### config.mk
export PLATFORM = asap7
export DESIGN_NAME = lram_stream_reader
export DESIGN_NICKNAME = d
export VERILOG_FILES = /design/src/rtl/lram_stream_reader.sv
export SDC_FILE = /design/constraint.sdc
export NUM_CORES = 1
export LEC_CHECK = 0
export BUFFER_PORTS_ARGS = -buffer_cell BUFx2_ASAP7_75t_R
export CORE_MARGIN = 1.2
export CORE_UTILIZATION = 46
export CORNER = WC
export CTS_CLUSTER_DIAMETER = 50
export DETAILED_ROUTE_END_ITERATION = 6
export GPL_TIMING_DRIVEN = 1
export PLACE_DENSITY_LB_ADDON = 0.05
export SLEW_MARGIN = 15
export SYNTH_ARGS = -nofsm -noshare
export SYNTH_HDL_FRONTEND = slang
export SYNTH_SLANG_ARGS = --single-unit
### constraint.sdc
# times in ps, capacitances in fF
create_clock -name clk -period 475 [get_ports clk]
set_input_delay 23.75 -clock clk [delete_from_list [all_inputs] [get_ports clk]]
set_output_delay 23.75 -clock clk [all_outputs]
set_load 5 [all_outputs]
### src/rtl/lram_stream_reader.sv
// lram_stream_reader
// Read-side engine for a dual-port LUT RAM circular buffer. It compares the
// local read pointer with the writer's pointer, drives the RAM's asynchronous
// read address, and drains entries through a single registered valid/ready
// output stage. The read pointer goes back to the writer so the writer can
// detect when the buffer is full.
module lram_stream_reader #(
  parameter int DATA_W = 8,
  parameter int DEPTH  = 8,
  parameter int ADDR_W = $clog2(DEPTH)
) (
  input  logic              clk,
  input  logic              rst,
  input  logic [ADDR_W:0]   i_wptr,
  output logic [ADDR_W:0]   o_rptr,
  output logic [ADDR_W-1:0] o_raddr,
  input  logic [DATA_W-1:0] i_rdata,
  input  logic              i_flush,
  output logic [DATA_W-1:0] o_data,
  output logic              o_valid,
  input  logic              i_ready,
  output logic [ADDR_W:0]   o_level,
  output logic              o_err
);

  // DEPTH at pointer width, so the overrun compare needs no width extension.
  localparam logic [ADDR_W:0] DEPTH_L = (ADDR_W + 1)'(DEPTH);

  logic [ADDR_W:0] rptr_q;
  logic [ADDR_W:0] avail;
  logic            fetch;
  logic            xfer;

  // Occupancy. Modulo subtraction on wrap-bit pointers gives 0..DEPTH for a
  // well-behaved writer. A value above DEPTH means the writer overran us.
  always_comb begin
    avail = i_wptr - rptr_q;
  end

  // Fetch whenever an entry is waiting and the output stage is empty or is
  // being emptied this cycle. i_ready reaches only this enable, so it has no
  // combinational path to o_valid or o_data.
  always_comb begin
    fetch = (avail != '0) && (!o_valid || i_ready) && !i_flush;
    xfer  = o_valid && i_ready;
  end

  // Read pointer and output stage. Flush takes priority and resynchronises to
  // the writer. A fetch reloads the stage even when a beat leaves in the same
  // cycle, which keeps the stream back-to-back.
  always_ff @(posedge clk) begin
    if (rst) begin
      rptr_q  <= '0;
      o_data  <= '0;
      o_valid <= 1'b0;
    end else if (i_flush) begin
      rptr_q  <= i_wptr;
      o_valid <= 1'b0;
    end else if (fetch) begin
      rptr_q  <= rptr_q + 1'b1;
      o_data  <= i_rdata;
      o_valid <= 1'b1;
    end else if (xfer) begin
      o_valid <= 1'b0;
    end
  end

  // Sticky overrun flag. It only reports the overrun and does not steer the
  // datapath.
  always_ff @(posedge clk) begin
    if (rst) begin
      o_err <= 1'b0;
    end else if (avail > DEPTH_L) begin
      o_err <= 1'b1;
    end
  end

  // Exported pointer, RAM address (low bits, wrap bit dropped) and level.
  always_comb begin
    o_rptr  = rptr_q;
    o_raddr = rptr_q[ADDR_W-1:0];
    o_level = avail;
  end

endmodule
; Word level (Yosys, flattened, before mapping)
; Index checks and enable logic that the tools add are counted.
; Widths: inputs -> output; s select.
[word_totals]
input_bits = 16
out_inout_bits = 21
regBits = 14
elab_cells = 23
[op_classes]
n_addsub = 2
reduce_logical = 11
n_lt_le_gt_ge = 1
n_bitwise = 1
n_mux = 4
[ops]
columns = operator, n
row1 = $mux 4, 2
row2 = $add 4x1->4 const B, 1
row3 = $gt 4x4->1 const B, 1
row4 = $reduce_bool 2->1, 2
row5 = $reduce_bool 4->1, 1
row6 = $sub 4x4->4, 1
row7 = $logic_and 1x1->1, 3
row8 = $logic_not 1->1, 2
row9 = $mux 1, 2
row10 = $reduce_and 2->1, 1
row11 = $reduce_or 2->1, 1
row12 = $logic_or 1x1->1, 1
row13 = $not 1->1, 1

; Depth between registers and ports, before layout
; Gate-level depths: netlist of run 1.
[logic_depth]
depth_word = 6
mapped_depth = 9
depth_no_buf = 7

; Worst setup path before layout of run 1
; No wires, ideal clock.
[synth_timing]
kind = reg2reg
from = register rptr_q[0] (netlist: o_rptr[0])
to = register o_valid
setup_ps = 29.4
path_buffers = 2
required_time_ps = 445.6
stages_incl_launch_ff = 10
synth_period_minus_slack_ps = 475.1
arrival_ps = 445.6
path_slack_ps = -0.1
path_cell_list = DFFHQNx1 BUFx3 OR2x2 FAx1 XNOR2x2 XNOR2x2 NAND2x1 BUFx2 OR3x1 AND3x2
[synth_between]
elab_chain_len = 5
word_cells_on_any_way = 6
cone_classes = add/sub (1) / mux (1) / reduce/logical (4)
[synth_lines]
columns = element, line_no
row1 = from (decl), 29  ; logic [ADDR_W:0] rptr_q;
row2 = from (signal assigned), 57  ; rptr_q <= i_wptr;
row3 = from (signal assigned), 60  ; rptr_q <= rptr_q + 1'b1;
row4 = $sub 4x4->4 *, 37  ; avail = i_wptr - rptr_q;
row5 = $reduce_bool 4->1 *, 44  ; fetch = (avail != '0) && (!o_valid || i_ready) && !i_flush;
row6 = $logic_and 1x1->1 * (2 in series), 44
row7 = $mux 1 or $reduce_bool 2->1 (tied branches), --
row8 = to (signal assigned), 58  ; o_valid <= 1'b0;
row9 = to (signal assigned), 62  ; o_valid <= 1'b1;
row10 = to (signal assigned), 64  ; o_valid <= 1'b0;
row11 = to (decl), 20  ; output logic o_valid,
; Every way passes the cells marked *; elsewhere a longest branch is shown, timed or not.
; A chain may end at the register's enable or synchronous reset.

; Worst setup path after layout of run 1
[layout_timing]
from = register rptr_q[1] (netlist: o_rptr[1])
to = register o_data[7]
[layout_between]
elab_chain_len = 5
[layout_lines]
columns = element, line_no
row1 = $sub 4x4->4, 37
row2 = $reduce_bool 4->1, 44
row3 = $logic_and 1x1->1 (2 in series), 44
row4 = $reduce_and 2->1 (no line), --
row5 = to (signal assigned), 61  ; o_data <= i_rdata;
row6 = to (decl), 19  ; output logic [DATA_W-1:0] o_data,
; No other way between the ends.

==> results of run 1 <==
-- layout make-up --
| cell class | count | area share |
|---|---|---|
| clock buffer | 4 | 0.01773 |
| sequential | 14 | 0.2159 |
| multi-input combinational | 69 | 0.4456 |
| timing repair buffer | 46 | 0.1897 |
| inverter | 29 | 0.06939 |
| tap | 40 | 0.06168 |
-- timing repair --
item,in CTS,in global routing
hold endpoints to repair,0,0
hold buffers,0,0
gates resized for setup,4,4
pin swaps,0,1
setup endpoints to repair,2,8
setup buffers,1,5
-- sequential cells by signal, indices dropped and copies added, names as in the netlist --
name and count:
o_err 1, o_valid 1, o_data 8, o_rptr 4
-- through the flow --
stage | power, mW | setup slack, ps | hold slack (ps) | util
after global placement | 0.08012 | 8.241 | 84.30 | 0.5880
after global routing | 0.1051 | 1.314 | 3.860 | 0.6236
after CTS | 0.09908 | 3.265 | 5.151 | 0.6072
after detailed placement | 0.08024 | 5.986 | 81.22 | 0.5880
after floorplan | 0.07248 | 6.464 | 60.96 | -
final | 0.1009 | 15.58 | 2.713 | 0.6236
-- synthesized netlist by cell type (2+ instances only) --
master | count | area (um^2)
AO21x1 | 5 | 0.4374
OR4x1 | 2 | 0.2041
NOR2x1 | 5 | 0.4374
DFFHQNx1 | 14 | 4.082
INVx1 | 28 | 1.225
XNOR2x2 | 6 | 0.9623
OA211x2 | 12 | 1.400
BUFx6f | 3 | 0.4374
AO221x1 | 2 | 0.2916
AOI211x1 | 8 | 1.400
BUFx2 | 7 | 0.5103
AND2x2 | 6 | 0.5249
OR2x2 | 2 | 0.1750
AND3x1 | 3 | 0.2624
OR3x1 | 6 | 0.5249
-- cells by family (layout without fill, tap and decap cells) --
logic type	after synthesis	count (layout)	synth area share
compound gates	31	31	0.2873
xor+xnor	7	7	0.07601
fa+ha+maj	1	1	0.01382
buf+inv	40	79	0.1570
flops	14	14	0.2764
simple gates	30	30	0.1895
-- how the worst max path moves through the flow --
stage	from	to	slack, ps	depth (start not counted)
6_report	o_rptr[1]	o_data[7]	16	8
4_1_cts	o_rptr[0]	o_level[3]	3	6
5_1_grt	o_rptr[1]	o_data[7]	1	8
3_5_place_dp	o_rptr[1]	o_rptr[3]	6	6
3_3_place_gp	o_rptr[1]	o_rptr[3]	8	6
2_1_floorplan	o_rptr[1]	o_data[0]	6	8
-- power by group through the flow --
stage	combinational [mW]	sequential (mW)	clock, mW
CTS	0.0473	0.0336	0.0182
detailed placement	0.0453	0.0350	0
global route	0.0519	0.0338	0.0194
floorplan	0.0379	0.0346	0
global placement	0.0452	0.0349	0
finish	0.0494	0.0336	0.0179
-- layer usage --
metal,part of all wire,vias up
M5,0.059,0
M2,0.43,614
M1,-,487
M4,0.082,19
M3,0.42,64
M7,0,-
M6,0,0
==> out/qor.txt, run 1 <==
Antenna Nets Post-Route: 0
Clock root cell: BUFx2
Seq pwr share: 0.333
Worst hold stages: 2
Area of the core: 30.33 um^2
Total congestion overflow: 0
Tmin final: 459.4 ps
Max Freq: 2177 MHz
Synth Instances: 123
Clock share of power: 0.178
Largest net degree at the start of global routing: 16
Min-delay src: rst
Iteration-0 DRC Markers: 30
Endpoints failing setup: 0
P_sw: 0.03998 mW
Power Dens Cells: 5336 nW/um^2
Fin cells: 202
Final Max Tran Viols: 0
Die area: 65.06 um^2
WP data arrival: 500 ps
PortBufs: 36
Routed wire length: 305 um
DR WL M3: 128 um
Initial Util: 0.4870
Avg Synthesized Cell Area: 0.1201 um^2
Setup TNS: 0 ps
FF+latch count, synth: 14
Worst reg2reg startpoint: o_rptr[1]
Via count: 1184
Clk buf depth: 2
GR M4 Demand/Resource: 0.02294
Clock latency on the worst-skew pair: 65 ps
Dpl cell area: 17.83 um^2
Internal power: 0.06070 mW
Slew HR: 0.6309
Hold path endpoint: o_data[3]
Crit Reg-Reg Endpoint: o_data[7]
Pre-Repair DR Iteration Count: 2
Worst Setup End Kind: flop
R2R cell count: 8
Placed cell count: 192
P_leak: 209.0 nW
CTS tree: built
Final period util: 0.9672
Boundary Pins: 37
FFs w/ async S/R, synth: 0
Post-DP HPWL: 231.3 um
Grt M2 use: 0.1397
DRC: 0
Commonest non-fill, non-tap cells in the layout: 45 x BUFx2, 28 x INVx1, 14 x DFFHQNx1
Worst Path Buf+Inv: 2
Status: finished, final reports clean
Worst path max stage delay: 98 ps
Tot GR Track Use: 0.05830
Routing usage on M3: 0.09901
Sinks on the clock net: 14
CTS Buf Count: 3
Filler Cells Inserted: 207
Max Cap Viol: 0
CP startpoint kind: flop
First-pass GRT wire length: 501 um
Commonest non-fill, non-tap cell in the layout: BUFx2
Slowest-stage cell, CP: DFFHQNx1
Syn Nets: 140
Hold WC Path Type: in2reg
Critical Path RT: 516 ps
Post-synthesis instance area: 14.77 um^2
Final setup skew: 5.554 ps
Die X: 8.066 um
RSZ-0062 raised after global routing: no
Multi-input logic area: 8.427 um^2
Wirelength per Cell: 1.510 um
Number of distinct library cells after synthesis: 29
Setup CP Type: reg2reg
Comb pwr share: 0.490
Max VDD drop: 2957 uV
Final-report hold violation count: 0
Share of post-route cells with drive strength above 1: 0.5185
Routability cong.: 0.4706
M4 wire length: 25 um
CP Cell Sequence: BUFx6f, FAx1, XNOR2x2, XNOR2x2, AND2x2, AO21x1, BUFx6f, AOI211x1
N_diodes: 0
Yosys warnings: 1
Least-Margin Pin Slew: 118.1 ps
Sw frac: 0.3963
Main synth FF type: DFFHQNx1
Final instance area: 18.91 um^2
Area growth, synth to finish: 28.03%
Register area share after synthesis: 0.2764
H-Tree Depth: 1
Vias in the first global route: 1123
Nets: 180
Register area: 4.082 um^2
Busiest grt layer: M2
Row count: 20
Crit path max fanout: 8
Reg clk slew, reported paths: 46 ps
Slack of the worst reg-to-reg path: 16 ps
CP top delay family: XOR/XNOR gates
Wl on M2: 132 um
Vias/cell: 5.861
Die Span Y: 8.066 um
(Power assumes the default switching activity.)
==> inputs of run 2 (changes only) <==
--- a/config.mk
+++ b/config.mk
@@ -5,15 +5,16 @@
 export SDC_FILE = /design/constraint.sdc
 export NUM_CORES = 1
 export LEC_CHECK = 0
+export ABC_AREA = 1
 export BUFFER_PORTS_ARGS = -buffer_cell BUFx2_ASAP7_75t_R
+export CAP_MARGIN = 30
 export CORE_MARGIN = 1.2
-export CORE_UTILIZATION = 46
+export CORE_UTILIZATION = 47
 export CORNER = WC
 export CTS_CLUSTER_DIAMETER = 50
 export DETAILED_ROUTE_END_ITERATION = 6
 export GPL_TIMING_DRIVEN = 1
 export PLACE_DENSITY_LB_ADDON = 0.05
-export SLEW_MARGIN = 15
 export SYNTH_ARGS = -nofsm -noshare
 export SYNTH_HDL_FRONTEND = slang
 export SYNTH_SLANG_ARGS = --single-unit
==> run 2 against run 1 <==
Non-clock buffer count fell by 7. Cell area fell by 0.77%. Clock skew fell by 1.6 ps. Worst hold slack improved by 5.5 ps. Utilization fell by 1.6 points. Largest cell class unchanged. Highest routed layer unchanged.
==> out/qor.txt, run 2 <==
Status: finished, final reports clean
Max Cap Viol: 0 (unchanged)
Row count: 20 (unchanged)
Vias/cell: 5.059 (-14%)
PostCTS Resize Cnt: 0 (-4)
Slew HR: 0.6616 (+0.03075)
Largest net degree at the start of global routing: 21 (+5)
Hold WC Path Type: in2reg
Die X: 8.174 um (+1.3%)
Area growth, synth to finish: 19.72%
CP Cell Sequence: FAx1, INVx1, NOR2x1, NOR3x2, AOI21x1, BUFx5, AO21x2, NOR2x2
Least-Margin Pin Slew: 108.3 ps (-9.840 ps)
Die area: 66.81 um^2 (+2.7%)
Fin cells: 204 (+0.99%)
N_diodes: 0 (unchanged)
Yosys warnings: 1 (unchanged)
Setup CP Type: reg2reg
Antenna Nets Post-Route: 0 (unchanged)
Routed wire length: 244 um (-20%)
Vias in the first global route: 1035 (-7.8%)
Register area: 4.082 um^2 (unchanged)
Routing usage on M3: 0.09211 (-0.006898)
Sinks on the clock net: 14 (unchanged)
H-Tree Depth: 1 (unchanged)
CP startpoint kind: flop
Post-DP HPWL: 209.5 um (-9.4%)
Tmin final: 448.3 ps (-11.10 ps)
Commonest non-fill, non-tap cells in the layout: 41 x BUFx2, 30 x INVx1, 16 x NOR2x1
Slack of the worst reg-to-reg path: 27 ps (+11 ps)
Critical Path RT: 518 ps (+2 ps)
Top-area cell type share of the netlist area: 0.2605 (-0.01594)
Crit path max fanout: 20 (+12)
Tot GR Track Use: 0.04832 (-0.009975)
Grt M2 use: 0.09684 (-0.04285)
Largest cells by area after synthesis: DFFHQNx1 26%, AOI21x1 9.7%, NOR2x1 8.9%, INVx1 8.4%, NOR2x2 8.4%
Slowest-stage cell, CP: DFFHQNx1
Endpoints failing setup: 0 (unchanged)
Synth Instances: 131 (+6.5%)
Max VDD drop: 2541 uV (-14%)
FF+latch count, synth: 14 (unchanged)
Clock root cell: BUFx2
Worst Setup End Kind: flop
Count leader, synth: INVx1
PortBufs: 36 (unchanged)
CTS tree: built
Max Freq: 2231 MHz (+2.5%)
Worst path max stage delay: 125 ps (+27 ps)
Post-CTS setup buffer count: 0 (-1)
Number of distinct library cells after synthesis: 25 (-14%)
Total congestion overflow: 0 (unchanged)
CTS Hold Bufs: 0 (unchanged)
Reg clk slew, reported paths: 37 ps (-9 ps)
Busiest grt layer: M2
Final Max Tran Viols: 0 (unchanged)
Die Span Y: 8.174 um (+1.3%)
Main synth FF type: DFFHQNx1
Via count: 1032 (-13%)
Multi-input logic area: 9.098 um^2 (+8.0%)
Final period util: 0.9438 (-0.02338)
Nets: 183 (+1.7%)
FFs w/ async S/R, synth: 0 (unchanged)
Final setup skew: 3.956 ps (-1.598 ps)
Boundary Pins: 37 (unchanged)
Largest register FFs: 8 (unchanged)
Pre-Repair DR Iteration Count: 2 (unchanged)
Register area share after synthesis: 0.2605 (-0.01594)
Avg Synthesized Cell Area: 0.1196 um^2 (-0.36%)
GR M4 Demand/Resource: 0.02947 (+0.006527)
P_leak: 203.6 nW (-2.6%)
Commonest non-fill, non-tap cell in the layout: BUFx2
Syn Nets: 148 (+5.7%)
Power Dens Cells: 4577 nW/um^2 (-14%)
RSZ-0062 raised after global routing: no
Filler Cells Inserted: 189 (-8.7%)
Post-synthesis instance area: 15.67 um^2 (+6.1%)
Setup TNS: 0 ps (unchanged)
DRC: 0 (unchanged)
Area of the core: 30.91 um^2 (+1.9%)
Most flop-heavy register: o_data
Wirelength per Cell: 1.196 um (-21%)
Placed cell count: 201 (+4.7%)
Share of post-route cells with drive strength above 1: 0.4634 (-0.05510)
Initial Util: 0.5071 (+0.02004)
WP data arrival: 491 ps (-9 ps)
CTS Buf Count: 3 (unchanged)
Final-report hold violation count: 0 (unchanged)
Synth top cells by count: 30 x INVx1, 16 x NOR2x1, 14 x DFFHQNx1
Post-synth top area cell: DFFHQNx1
First-pass GRT wire length: 418 um (-17%)
Iteration-0 DRC Markers: 10 (-67%)
Clk buf depth: 2 (unchanged)
Routability cong.: 0.4601 (-2.2%)
Clock latency on the worst-skew pair: 61 ps (-3 ps)
## run 2: area by class of cell
class / count / area share
inverters: 30 / 0.06993
well taps: 40 / 0.06216
clock buffers: 3 / 0.01165
flip-flops and latches: 14 / 0.2176
multi-input cells: 78 / 0.4848
repair buffers: 39 / 0.1538
## run 2: metrics by stage
step             util  total power [mW]  hold WS, ps  cell area [um^2]  setup WS (ps)
2_1_floorplan       -           0.06735        37.84             15.67          42.71
3_3_place_gp   0.6000           0.07379        78.54             18.55          35.09
3_5_place_dp   0.6000           0.07406        79.19             18.55          28.63
4_1_cts        0.6071           0.08702        6.130             18.76          26.79
5_1_grt        0.6071           0.08961        5.643             18.76          8.974
6_report       0.6071           0.08589        8.201             18.76          26.68
## run 2: worst max-delay path: cells and delay by family (launching register included)
family | cells | cell delay [ps]
compound gates | 2 | 73
fa+ha+maj | 1 | 65
buf+inv | 2 | 83
flops | 1 | 125
simple gates | 3 | 79
## run 2: report_power, final
part,switching [mW],internal [mW]
Combinational,0.0244,0.0156
Sequential,0.00171,0.0307
Clock,0.00823,0.00508
## run 2: worst paths after layout
check | startpoint | endpoint | cells after the start
hold reg to reg | o_err | o_err | 1
hold / removal | i_ready | o_valid | 3
setup reg to reg | o_rptr[1] | o_data[7] | 8
setup / recovery | o_rptr[1] | o_data[7] | 8
## run 2: cells by family (layout without fill, tap and decap cells)
group,after synthesis,in the layout,share of synthesized area
flip-flops,14,14,0.2605
AO/OA/AOI/OAI,26,26,0.1888
AND/OR/NAND/NOR,43,43,0.2958
adder cells (fa/ha/maj),1,1,0.01302
buffers and inverters,39,72,0.1591
XOR/XNOR,8,8,0.08279
## run 2: per-layer routing
layer  part of all wire  wire length [um]  up-vias
M5                0.066                16        0
M1                    -                 -      446
M3                 0.44               107       48
M4                0.090                22       22
M7                    0                 0        -
M2                 0.40                97      516
M6                    0                 0        0
==> inputs of run 3 (changes only) <==
==> constraint.sdc (replaced) <==
# times in ps, capacitances in fF
create_clock -name clk -period 378 [get_ports clk]
set_input_delay 18.9 -clock clk [delete_from_list [all_inputs] [get_ports clk]]
set_output_delay 18.9 -clock clk [all_outputs]
set_load 5 [all_outputs]
==> run 3 against run 2 <==
The run now ends with hold timing, setup timing unresolved. Cell area increased by 12%. Flip-flop and latch count unchanged. Sequential share of layout area shrank 2.4 points. Clock skew grew 0.72 ps. Worst hold slack got worse by 9.6 ps. Clock power grew 68%. Count of clock-buffer cells in the layout grew 1. Critical endpoint is now o_level[2].
==> out/qor.txt, run 3 (synthesized netlist as in run 2, its figures left out) <==
Status: complete, but fails checks
Failing checks: hold timing, setup timing
Pwr Total: 0.1227 mW (+43%)
Commonest non-fill, non-tap cells in the layout: 48 x BUFx2, 28 x INVx1, 17 x NOR2x2
Wirelength per Cell: 1.268 um (+6.0%)
WP data arrival: 423 ps (-68 ps)
H-Tree Depth: 1 (unchanged)
Routability cong.: 0.4599 (about the same)
Final instance area: 21.08 um^2 (+12%)
Antenna Nets Post-Route: 0 (unchanged)
Slack of the worst reg-to-reg path: -59 ps (-86 ps)
Area of the core: 30.91 um^2 (unchanged)
Routed wire length: 284 um (+16%)
Fin cells: 224 (+9.8%)
Final core utilization: 0.6821 (+0.07500)
Commonest non-fill, non-tap cell in the layout: BUFx2
Least-Margin Pin Slew: 97.72 ps (-10.55 ps)
CTS tree: built
Clock latency on the worst-skew pair: 64 ps (+3 ps)
Crit path max fanout: 2 (-90%)
Final-report hold violation count: 3 (+3)
Dpl cell area: 19.71 um^2 (+6.3%)
Tmin final: 442.2 ps
Setup CP Type: reg2out
Via count: 1121 (+8.6%)
Tot GR Track Use: 0.05741 (+0.009093)
Most flop-heavy register: o_data
Post-route worst setup slack: -64.16 ps (-90.85 ps)
Total congestion overflow: 0 (unchanged)
Final period util: 1.170
Slew HR: 0.6946 (+0.03298)
Largest net degree at the start of global routing: 15 (-29%)
Hold WC Path Type: in2reg
Critical Path RT: 359 ps (-159 ps)
Final setup skew: 4.671 ps (+0.7151 ps)
Hold Slack: -1.428 ps (-9.629 ps)
Largest register FFs: 8 (unchanged)
Post-DP HPWL: 224.9 um (+7.4%)
Dpl ws: -48.11 ps (-76.74 ps)
Nets: 202 (+10%)
Reg clk slew, reported paths: 44 ps (+7 ps)
Power Dens Cells: 5818 nW/um^2 (+27%)
Wl on M2: 106 um (+9.3%)
Placed cell count: 214 (+6.5%)
Share of post-route cells with drive strength above 1: 0.5761 (+0.1127)
Pre-Repair DR Iteration Count: 2 (unchanged)
DRC: 0 (unchanged)
Setup TNS: -850.3 ps (-850.3 ps)
Boundary Pins: 37 (unchanged)
Final Max Tran Viols: 0 (unchanged)
Vias/cell: 5.004 (-1.1%)
Clk buf depth: 2 (unchanged)
Max VDD drop: 3427 uV (+35%)
Die Span Y: 8.174 um (unchanged)
PortBufs: 36 (unchanged)
RSZ-0062 raised after global routing: yes
Endpoints failing setup: 16 (+16)
M4 wire length: 24 um (+9.1%)
DR WL M3: 129 um (+21%)
Vias in the first global route: 1195 (+15%)
Row count: 20 (unchanged)
Area growth, synth to finish: 34.51%
Initial Util: 0.5071 (unchanged)
Clock root cell: BUFx2
Max Freq: 2262 MHz
Die area: 66.81 um^2 (unchanged)
CP startpoint kind: flop
Sinks on the clock net: 14 (unchanged)
N_diodes: 0 (unchanged)
First-pass GRT wire length: 491 um (+17%)
Die X: 8.174 um (unchanged)
P_leak: 247.4 nW (+22%)
Iteration-0 DRC Markers: 5 (-5)
Worst Setup End Kind: output pin
CTS Buf Count: 3 (unchanged)
Max Cap Viol: 0 (unchanged)
-- run 3: worst paths after layout --
path,startpoint,to,cells past startpoint
worst min-delay path,rst,o_rptr[2],2
worst min register to register,o_err,o_err,1
worst max register to register,o_rptr[0],o_rptr[3],10
worst max-delay path,o_rptr[0],o_level[2],9
-- run 3: final cells by class --
cell class | instances | area (um^2)
clock buffers | 4 | 0.3353
fillers | 196 | 9.827
inverters | 30 | 1.341
multi-input cells | 78 | 9.564
flip-flops and latches | 14 | 4.082
well taps | 40 | 1.166
repair buffers | 58 | 4.593
-- run 3: critical path: stages, from the launching register on --
cell and delay, ps:
DFFHQNx1 102, NOR2x2 26, INVx2 16, FAx1 52, INVx1 29, NOR2x1 38, BUFx3 36, NOR2x1 12
INVx1 12, BUFx3 34
-- run 3: what timing repair did --
item / CTS / global route
setup buffers: 4 / 1
resized for setup: 12 / 8
pin swaps: 15 / 6
hold buffers: 1 / 0
setup endpoints to repair: 15 / 17
gates cloned: 1 / 0
endpoints found under the hold margin: 1 / 0
-- run 3: layer usage --
| layer | track usage | share of wire |
|---|---|---|
| M7 | 0 | 0 |
| M5 | 0.03310 | 0.085 |
| M3 | 0.1129 | 0.45 |
| M2 | 0.1116 | 0.37 |
| M4 | 0.02517 | 0.085 |
| M6 | 0 | 0 |
-- run 3: power by group --
part	switching [mW]	internal [mW]
combinational	0.0344	0.0256
clock	0.0121	0.0101
sequential	0.00162	0.0385
total	0.0482	0.0742
